File: src/rtl/arbiter_rr_weighted.sv
// arbiter_rr_weighted
//
// Weighted round-robin arbiter with packet locking and a registered output
// stage. Several valid/ready input streams are merged into one output
// stream. A multi-beat packet (ended by in_last) is never interleaved with
// another port's beats. Port i may send up to max(weight[i],1) consecutive
// packets before the turn passes to the next port.
//
// Ports:
//   clk, rst    : clock, asynchronous active-high reset
//   in_valid    : per-port beat valid
//   in_data     : per-port beat data
//   in_last     : per-port last-beat-of-packet flag
//   in_ready    : per-port beat accepted (combinational)
//   weight      : per-port packets per turn (0 behaves as 1)
//   out_valid   : registered output valid
//   out_data    : registered output data
//   out_last    : registered output last flag
//   out_id      : source port of the current output beat
//   out_ready   : downstream accepts the output beat
`timescale 1ns/1ps

module arbiter_rr_weighted #(
    parameter int Port    = 4,
    parameter int Width   = 32,
    parameter int WeightW = 4,
    parameter int IdW     = (Port > 1) ? $clog2(Port) : 1
) (
    input  logic                            clk,
    input  logic                            rst,
    input  logic [Port-1:0]                 in_valid,
    input  logic [Port-1:0][Width-1:0]      in_data,
    input  logic [Port-1:0]                 in_last,
    output logic [Port-1:0]                 in_ready,
    input  logic [Port-1:0][WeightW-1:0]    weight,
    output logic                            out_valid,
    output logic [Width-1:0]                out_data,
    output logic                            out_last,
    output logic [IdW-1:0]                  out_id,
    input  logic                            out_ready
);

    logic [IdW-1:0]     ptr;
    logic [WeightW-1:0] cnt;
    logic               locked;
    logic [IdW-1:0]     lock_id;

    logic               load_en;
    logic               sel_found;
    logic               xfer;
    logic [IdW-1:0]     sel;
    logic [IdW-1:0]     idx;
    logic [WeightW:0]   w_eff;
    logic [WeightW:0]   cnt_inc;
    logic               cnt_keep;
    logic [IdW-1:0]     ptr_next_turn;

    // Grant selection: locked port, or first valid port circularly from ptr
    always_comb begin
        load_en   = !out_valid || out_ready;
        sel       = lock_id;
        sel_found = 1'b0;
        idx       = '0;
        if (locked) begin
            sel_found = in_valid[lock_id];
        end else begin
            for (int k = 0; k < Port; k++) begin
                idx = IdW'((int'(ptr) + k) % Port);
                if (!sel_found && in_valid[idx]) begin
                    sel       = idx;
                    sel_found = 1'b1;
                end
            end
        end

        // A locked port is offered ready even while it is idle, so it can
        // resume its packet the moment it raises valid again.
        in_ready = '0;
        if (!rst && load_en && (locked || sel_found)) begin
            in_ready[sel] = 1'b1;
        end
        xfer = !rst && load_en && sel_found;
    end

    // Turn bookkeeping, only consulted when a packet completes
    always_comb begin
        w_eff    = (weight[sel] == '0) ? (WeightW+1)'(1) : {1'b0, weight[sel]};
        cnt_inc  = {1'b0, cnt} + (WeightW+1)'(1);
        cnt_keep = (sel == ptr) && (cnt_inc < w_eff);
        if (int'(sel) == Port - 1) begin
            ptr_next_turn = '0;
        end else begin
            ptr_next_turn = sel + IdW'(1);
        end
    end

    // Output register and arbitration state
    always_ff @(posedge clk or posedge rst) begin
        if (rst) begin
            out_valid <= 1'b0;
            out_data  <= '0;
            out_last  <= 1'b0;
            out_id    <= '0;
            ptr       <= '0;
            cnt       <= '0;
            locked    <= 1'b0;
            lock_id   <= '0;
        end else begin
            if (xfer) begin
                out_valid <= 1'b1;
                out_data  <= in_data[sel];
                out_last  <= in_last[sel];
                out_id    <= sel;
                if (!in_last[sel]) begin
                    locked  <= 1'b1;
                    lock_id <= sel;
                end else begin
                    locked <= 1'b0;
                    if (cnt_keep) begin
                        cnt <= cnt_inc[WeightW-1:0];
                    end else begin
                        ptr <= ptr_next_turn;
                        cnt <= '0;
                    end
                end
            end else if (out_ready) begin
                out_valid <= 1'b0;
            end
        end
    end

endmodule

File: config.mk
export PLATFORM = ihp-sg13g2
export DESIGN_NAME = arbiter_rr_weighted
export DESIGN_NICKNAME = d
export VERILOG_FILES = /design/src/rtl/arbiter_rr_weighted.sv
export SDC_FILE = /design/constraint.sdc
export NUM_CORES = 1
export LEC_CHECK = 0
export ABC_AREA = 1
export BUFFER_PORTS_ARGS = -buffer_cell sg13g2_buf_1
export CAP_MARGIN = 20
export CORE_UTILIZATION = 35
export CTS_CLUSTER_DIAMETER = 100
export DETAILED_ROUTE_END_ITERATION = 8
export PLACE_DENSITY = 0.76
export REMOVE_ABC_BUFFERS = 1
export SYNTH_ARGS = -nofsm -noshare
export SYNTH_HDL_FRONTEND = slang
export SYNTH_SLANG_ARGS = --single-unit
export TNS_END_PERCENT = 10
File: constraint.sdc
create_clock -name clk -period 3.3 [get_ports clk]
set_input_delay 0.66 -clock clk [delete_from_list [all_inputs] [get_ports clk]]
set_output_delay 0.66 -clock clk [all_outputs]
set_load 0.02 [all_outputs]
==> results of run 1 <==
-- per-layer routing --
layer   wire length [um]  track usage  vias up  part of all wire
Metal4               378      0.00105        0             0.022
Metal5                 0            0        -                 0
Metal1                 -            -     1886                 -
Metal3              7530        0.140       64              0.45
Metal2              8990        0.224     1687              0.53
-- layout by cell type (no fill, tap or decap), drive strengths merged --
cell    count
buf       243
nand2      62
inv        57
dfrbpq     45
a21oi      43
nor2b      40
a22oi      34
a221oi     32
nor2       31
nand3      17
o21ai       5
xnor2       4
nand3b      3
xor2        2
nand2b      2
nor3        2
and2        2
nand4       2
nor4        2
or2         1
a21o        1
-- worst max path at each step --
stage | depth (start not counted) | slack, ps | to
after floorplan | 8 | 70 | cnt[0]$_DFFE_PP0P_
after global placement | 15 | 540 | in_ready[3]
after detailed placement | 18 | 430 | out_data[26]$_DFFE_PP0P_
after CTS | 15 | 440 | in_ready[3]
after global routing | 14 | 220 | in_ready[3]
final | 15 | 400 | in_ready[3]
-- worst reg2reg max path, stage by stage (launching register included) --
cell      delay [ps]
dfrbpq_1         250
buf_1            210
nor2_1            90
nor2_2           100
nand2_1          100
nor2_1            90
nand2_2           90
o21ai_1          100
inv_1             50
nand2_1           50
nand2_2          100
buf_1            160
nor2_2           170
buf_1            230
buf_1            230
buf_1            210
a221oi_1         120
a22oi_1          100
-- cell usage after synthesis --
| cell | n |
|---|---|
| a21o_1 | 1 |
| a21oi_1 | 41 |
| a21oi_2 | 2 |
| a221oi_1 | 32 |
| a22oi_1 | 34 |
| and2_1 | 2 |
| buf_1 | 19 |
| buf_4 | 2 |
| buf_8 | 2 |
| dfrbpq_1 | 45 |
| inv_1 | 51 |
| inv_2 | 3 |
| nand2_1 | 45 |
| nand2_2 | 17 |
| nand2b_1 | 2 |
| nand3_1 | 17 |
| nand3b_1 | 3 |
| nand4_1 | 2 |
| nor2_1 | 24 |
| nor2_2 | 7 |
| nor2b_1 | 39 |
| nor2b_2 | 1 |
| nor3_1 | 2 |
| nor4_1 | 1 |
| nor4_2 | 1 |
| o21ai_1 | 5 |
| or2_1 | 1 |
| xnor2_1 | 4 |
| xor2_1 | 2 |
-- final cells by class --
type                            instances  share of cell area
Clock inverter                          3             0.00228
Sequential cell                        45               0.307
Inverter                               54              0.0418
Multi-Input combinational cell        285               0.393
Clock buffer                            9              0.0182
Timing Repair Buffer                  234               0.237
-- registers in the layout, summed over array words and instances, names as in the netlist --
name	flops
ptr	2
out_last	1
out_valid	1
out_id	2
cnt	4
out_data	32
locked	1
lock_id	2
-- per-stage QoR --
step                std cells  area, um^2
finish                    630        7170
global route              630        7170
CTS                       630        7170
detailed placement        618        7020
global placement          618        7020
floorplan                 384        5320
-- kinds of logic (layout without fill, tap and decap cells) --
| logic type | Yosys count | in the layout | share of synthesized area |
|---|---|---|---|
| AO/OA/AOI/OAI | 115 | 115 | 0.233 |
| AND/OR/NAND/NOR | 164 | 164 | 0.260 |
| XOR/XNOR | 6 | 6 | 0.0157 |
| buffers and inverters | 77 | 300 | 0.0927 |
| flip-flops | 45 | 45 | 0.398 |
==> impl_metrics.json, run 1 <==
{
  "cpMaxStageDelayCell": "nor2_1",
  "clockBufferDepth": 2,
  "syn_avg_cell_area_um2": 13.6,
  "cts.sinks": 45,
  "fin_tns_setup_ps": 0,
  "hp-start": "out_data[27]$_DFFE_PP0P_",
  "critPathMaxStageDelay_ps": 370,
  "num_antenna_cells": 0,
  "cts_hold_buf": 0,
  "crit_chain": "buf_1, nand2_1, inv_1, nor2_2, nand2_1, nor2_1, nand2_2, o21ai_1, inv_1, nand2_1, nand2_2, nor2_1, inv_1, nor2_1, buf_1",
  "worstReg2RegStart": "ptr[0]$_DFFE_PP0P_",
  "postRouteAntennaNets": 0,
  "route.detailed.drc": 0,
  "cts_tree": "built",
  "io_buffer_count": 194,
  "path_buf_inv": 5,
  "viasPerCell": 5.77,
  "initialDrtViolationCount": 175,
  "hold_depth": 2,
  "clkLatencyLatePin_ps": 230,
  "crit_start": "in_valid[3]",
  "startpoint_type": "input port",
  "r2r_cells": 17,
  "final_core_util": 0.473,
  "gp_congestion": 0.616,
  "finalCritPeriodShare": 0.877,
  "rsz0062_at_grt": "no",
  "cap_violations": 0,
  "ctsResizeCount": 0,
  "whs_ps": 301,
  "vias": 3637,
  "period_needed_ps": 2900,
  "cp_max_fo": 8,
  "layout-drive-gt1-share": 0.0651,
  "hp-class": "flip-flop to flip-flop",
  "setup_slack_ps": 405,
  "area_delta_synth_final_pct": 29.5,
  "grt_usage": 0.0887,
  "num_tap_cells": 0,
  "r2r_slack_ps": 680,
  "die_h_um": 161,
  "grt_pass1_vias": 3817,
  "synthDistinctLibCells": 29,
  "max_freq_mhz": 345,
  "clockRootBuffer": "buf_4",
  "htree_levels": 3,
  "worst_pin_slew_ps": 433,
  "ys.warnings.count": 1,
  "drv_fanout": 0,
  "fillers": 960,
  "cts_setup_buffers": 0,
  "yosysSeqAreaShare": 0.398,
  "synth_area_leader_cell": "dfrbpq_1",
  "fp.dieW_um": 161,
  "synth.area.top_cells": "dfrbpq_1, a221oi_1, a21oi_1",
  "syn_inst": 407,
  "grt_pass1_wl_um": 26100,
  "drv_slew": 0,
  "post-place-ws_ps": 434,
  "start_util": 0.365,
  "cp_top_family": "simple AND/OR/NAND/NOR gates",
  "regArea_um2": 2200,
  "maxSlewHeadroom": 0.827,
  "finalSetupViolCount": 0,
  "cts_buffers": 9,
  "hold_end": "out_data[27]$_DFFE_PP0P_",
  "required_ps": 2640,
  "grt_overflow": 0,
  "finalWirelength_um": 16900,
  "ys_seq_elements": 45,
  "hold_violations": 0,
  "yosysTopAreaCellShare": 0.398,
  "critPathArrivalTime_ps": 2240,
  "fin_nets": 784,
  "core-area_um2": 15200,
  "firstDrtPassIters": 4,
  "die_area_um2": 25900,
  "path_clk_slew_ps": 40,
  "multi_input_area_um2": 2820,
  "fin_skew_ps": 6.26,
  "antenna_found_initial": 0,
  "rows": 32,
  "post-dp-hpwl_um": 14400,
  "grt_max_degree": 9,
  "wl_per_cell_um": 26.8,
  "crit_type": "input port to output pin",
  "io_pins": 195,
  "crit_path_end_kind": "output pin",
  "netlist_area_um2": 5540,
  "status": "finished clean",
  "r2r-end": "out_data[26]$_DFFE_PP0P_"
}
Power of run 1 is not shown: default switching activity piles up to over one toggle a cycle in this logic, so the estimate is an artifact.
==> run 2, diff against run 1 <==
--- a/config.mk
+++ b/config.mk
@@ -8,6 +8,7 @@
 export ABC_AREA = 1
 export BUFFER_PORTS_ARGS = -buffer_cell sg13g2_buf_1
 export CAP_MARGIN = 20
+export CORE_ASPECT_RATIO = 0.9
 export CORE_UTILIZATION = 35
 export CTS_CLUSTER_DIAMETER = 100
 export DETAILED_ROUTE_END_ITERATION = 8
==> impl_metrics.json, run 2 (synthesis results as in run 1) <==
{
  "status": "finished clean",
  "post-dp-hpwl_um": 14500,
  "route.metal3.wl_um": 7110,
  "num_antenna_cells": 0,
  "top_register": "out_data",
  "fin_skew_ps": 6.23,
  "fp.dieW_um": 168,
  "grt_overflow": 0,
  "drv_fanout": 0,
  "finalWirelength_um": 16700,
  "fin_tns_setup_ps": 0,
  "layout-drive-gt1-share": 0.0637,
  "setup_slack_ps": 439,
  "finalCritPeriodShare": 0.867,
  "cts_tree": "built",
  "r2r-end": "cnt[0]$_DFFE_PP0P_",
  "clockRootBuffer": "buf_4",
  "r2r_cells": 19,
  "cts_hold_buf": 0,
  "firstDrtPassIters": 4,
  "cts.sinks": 45,
  "route.detailed.drc": 0,
  "grt_pass1_wl_um": 24800,
  "num_tap_cells": 0,
  "required_ps": 2640,
  "area_delta_synth_final_pct": 29.2,
  "viasPerCell": 5.75,
  "wl_metal4_um": 673,
  "antenna_found_initial": 0,
  "whs_ps": 299,
  "gp_congestion": 0.602,
  "htree_levels": 3,
  "post-place-ws_ps": 385,
  "initialDrtViolationCount": 252,
  "path_clk_slew_ps": 40,
  "maxSlewHeadroom": 0.904,
  "cts_setup_buffers": 0,
  "hold_depth": 2,
  "reg_top3": "out_data x32, cnt x4",
  "grt_max_degree": 9,
  "drv_slew": 0,
  "multi_input_area_um2": 2820,
  "regArea_um2": 2200,
  "hold_end": "out_data[29]$_DFFE_PP0P_",
  "mostFrequentLayoutCells": "buf_1, inv_1, nand2_1, dfrbpq_1, a21oi_1",
  "startpoint_type": "input port",
  "fillers": 1000,
  "cap_violations": 0,
  "clkLatencyLatePin_ps": 230,
  "fin_nets": 782,
  "hp-start": "out_data[29]$_DFFE_PP0P_",
  "io_pins": 195,
  "period_needed_ps": 2860,
  "max_freq_mhz": 350,
  "final_core_util": 0.463,
  "finalSetupViolCount": 0,
  "io_buffer_count": 194,
  "grt_usage": 0.0859,
  "die_area_um2": 25900,
  "critPathArrivalTime_ps": 2200,
  "metal2Wirelength_um": 8920,
  "vias": 3612,
  "cp_max_fo": 7,
  "largest_reg_flops": 32,
  "postRouteAntennaNets": 0,
  "start_util": 0.358,
  "die_h_um": 154,
  "worstReg2RegStart": "ptr[0]$_DFFE_PP0P_",
  "rsz0062_at_grt": "no",
  "wl_per_cell_um": 26.6,
  "core-area_um2": 15500,
  "crit_type": "input port to output pin",
  "hold_violations": 0,
  "hp-class": "flip-flop to flip-flop",
  "r2r_slack_ps": 620,
  "crit_path_end_kind": "output pin",
  "grt_pass1_vias": 3595,
  "ctsResizeCount": 0,
  "rows": 31,
  "cts_buffers": 9,
  "worst_pin_slew_ps": 241,
  "layout_commonest_cell": "buf_1",
  "clockBufferDepth": 2
}
run 2: area by class of cell:
| class | instances | area share |
|---|---|---|
| Clock inverter | 3 | 0.00228 |
| Multi-Input combinational cell | 285 | 0.394 |
| Timing Repair Buffer | 232 | 0.235 |
| Clock buffer | 9 | 0.0183 |
| Inverter | 54 | 0.0418 |
| Sequential cell | 45 | 0.308 |
run 2: worst max-delay path: stages:
cell and delay [ps]:
buf_1 60, inv_1 50, nor2_1 50, nor2_2 90, nand2_1 110, nor2_1 120, nand2_2 100, o21ai_1 90
inv_1 50, nand2_1 50, nand2_2 110, buf_1 160, nor2_1 200, inv_1 90, nor2_1 60, buf_1 160
run 2: stage by stage:
stage               cell area, um^2  std cells
finish                         7150        628
floorplan                      5320        384
detailed placement             7010        616
global placement               7010        616
global route                   7150        628
CTS                            7150        628
run 2: how the worst max path moves through the flow:
| stage | to | startpoint | slack [ps] |
|---|---|---|---|
| after floorplan | cnt[0]$_DFFE_PP0P_ | rst | 70 |
| after global placement | cnt[0]$_DFFE_PP0P_ | in_valid[2] | 510 |
| after detailed placement | cnt[0]$_DFFE_PP0P_ | in_valid[2] | 380 |
| after CTS | in_ready[3] | in_valid[2] | 450 |
| after global routing | in_ready[3] | ptr[0]$_DFFE_PP0P_ | 190 |
| final | in_ready[3] | in_valid[2] | 440 |
run 2: metal layers:
layer,vias up,share of wire,track usage
Metal1,1880,-,-
Metal4,0,0.040,0.00161
Metal3,113,0.43,0.132
Metal2,1619,0.53,0.221
Metal5,-,0,0
Power of run 2 is left out for the same reason.
==> run 3, diff against run 2 <==
--- a/config.mk
+++ b/config.mk
@@ -8,7 +8,7 @@
 export ABC_AREA = 1
 export BUFFER_PORTS_ARGS = -buffer_cell sg13g2_buf_1
 export CAP_MARGIN = 20
-export CORE_ASPECT_RATIO = 0.9
+export CORE_ASPECT_RATIO = 1.2
 export CORE_UTILIZATION = 35
 export CTS_CLUSTER_DIAMETER = 100
 export DETAILED_ROUTE_END_ITERATION = 8
==> impl_metrics.json, run 3 (synthesis results as in run 1) <==
{
  "wl_metal4_um": 582,
  "clkLatencyLatePin_ps": 230,
  "cpMaxStageDelayCell": "nor2_1",
  "io_pins": 195,
  "rsz0062_at_grt": "no",
  "cts_setup_buffers": 0,
  "num_antenna_cells": 0,
  "metal2Wirelength_um": 8540,
  "post-dp-hpwl_um": 14200,
  "io_buffer_count": 194,
  "crit_chain": "buf_1, inv_1, nand2_1, nand2_1, nor2_1, nor2_1, nand2_2, nor2b_1, nand2_1, nand2_1, nand2_2, nor2_1, inv_1, nor2_1, buf_1",
  "area_delta_synth_final_pct": 29.1,
  "grt_pass1_wl_um": 24900,
  "hold_violations": 0,
  "mostFrequentLayoutCells": "buf_1, inv_1, nand2_1, dfrbpq_1, a21oi_1",
  "r2r_cells": 16,
  "die_area_um2": 25900,
  "drv_fanout": 0,
  "clockBufferDepth": 2,
  "wl_per_cell_um": 26.3,
  "cap_violations": 0,
  "gp_congestion": 0.598,
  "cts_buffers": 9,
  "die_h_um": 173,
  "route.detailed.drc": 0,
  "path_clk_slew_ps": 50,
  "startpoint_type": "flip-flop",
  "firstDrtPassIters": 4,
  "fin_nets": 781,
  "viasPerCell": 5.73,
  "grt_overflow": 0,
  "critPathMaxStageDelay_ps": 350,
  "grt_pass1_vias": 3735,
  "grt_max_degree": 9,
  "vias": 3595,
  "hp-class": "flip-flop to flip-flop",
  "period_needed_ps": 2920,
  "initialDrtViolationCount": 223,
  "required_ps": 2640,
  "layout_commonest_cell": "buf_1",
  "cts_tree": "built",
  "postRouteAntennaNets": 0,
  "reg_top3": "out_data x32, cnt x4",
  "fp.dieW_um": 150,
  "crit_path_end_kind": "output pin",
  "cts.sinks": 45,
  "fillers": 975,
  "clockRootBuffer": "buf_4",
  "layout-drive-gt1-share": 0.0638,
  "finalCritPeriodShare": 0.884,
  "largest_reg_flops": 32,
  "finalWirelength_um": 16500,
  "max_freq_mhz": 343,
  "crit_type": "flip-flop to output pin",
  "cts_hold_buf": 0,
  "finalSetupViolCount": 0,
  "maxSlewHeadroom": 0.842,
  "fin_skew_ps": 7.86,
  "htree_levels": 3,
  "critPathArrivalTime_ps": 2260,
  "cp_max_fo": 8,
  "ctsResizeCount": 0,
  "top_register": "out_data",
  "route.metal3.wl_um": 7380,
  "status": "finished clean",
  "num_tap_cells": 0,
  "core-area_um2": 15500,
  "drv_slew": 0,
  "fin_tns_setup_ps": 0,
  "rows": 36,
  "start_util": 0.356,
  "worst_pin_slew_ps": 397,
  "antenna_found_initial": 0,
  "top_layer": "Metal4",
  "grt_usage": 0.0859,
  "hold_depth": 2
}
-- run 3: cell count changes in the layout (fill, tap and decap cells not counted) --
| cell | before | now |
|---|---|---|
| buf_1 | 232 | 231 |
-- run 3: final cells by class --
| type | instances | area, um^2 | area share |
|---|---|---|---|
| Clock buffer | 9 | 131 | 0.0183 |
| Clock inverter | 3 | 16.3 | 0.00228 |
| Inverter | 54 | 299 | 0.0419 |
| Multi-Input combinational cell | 285 | 2820 | 0.395 |
| Sequential cell | 45 | 2200 | 0.308 |
| Timing Repair Buffer | 231 | 1680 | 0.235 |
-- run 3: metrics by stage --
| step | area [um^2] | utilization | hold WS, ps | setup WS (ps) | cells |
|---|---|---|---|---|---|
| after global routing | 7150 | 0.460 | 315 | 93.8 | 627 |
| after global placement | 7000 | 0.450 | 284 | 497 | 615 |
| after detailed placement | 7000 | 0.450 | 287 | 416 | 615 |
| final | 7150 | 0.460 | 299 | 384 | 627 |
| after floorplan | 5320 | - | 271 | 69.7 | 384 |
| after CTS | 7150 | 0.460 | 302 | 360 | 627 |
-- run 3: final timing paths --
check                      slack (ps)                       end                      from
max                               380               in_ready[3]        ptr[0]$_DFFE_PP0P_
min                               300  out_data[19]$_DFFE_PP0P_  out_data[19]$_DFFE_PP0P_
max reg2reg                       730  out_data[26]$_DFFE_PP0P_        ptr[0]$_DFFE_PP0P_
min reg2reg                       300  out_data[19]$_DFFE_PP0P_  out_data[19]$_DFFE_PP0P_
max in group asynchronous        1730  out_data[23]$_DFFE_PP0P_                       rst
min in group asynchronous         820        cnt[3]$_DFFE_PP0P_                       rst
-- run 3: worst max-delay path: cells and delay by family, from the launching register on --
family                 cells  cell delay, ps
AND/OR/NAND/NOR           11            1190
buffers and inverters      4             570
flip-flops                 1             270
-- run 3: per-layer routing --
metal   vias up  track usage
Metal5        -            0
Metal4        0      0.00108
Metal3      110        0.135
Metal2     1609        0.217
Metal1     1876            -
Power of run 3 is left out for the same reason.
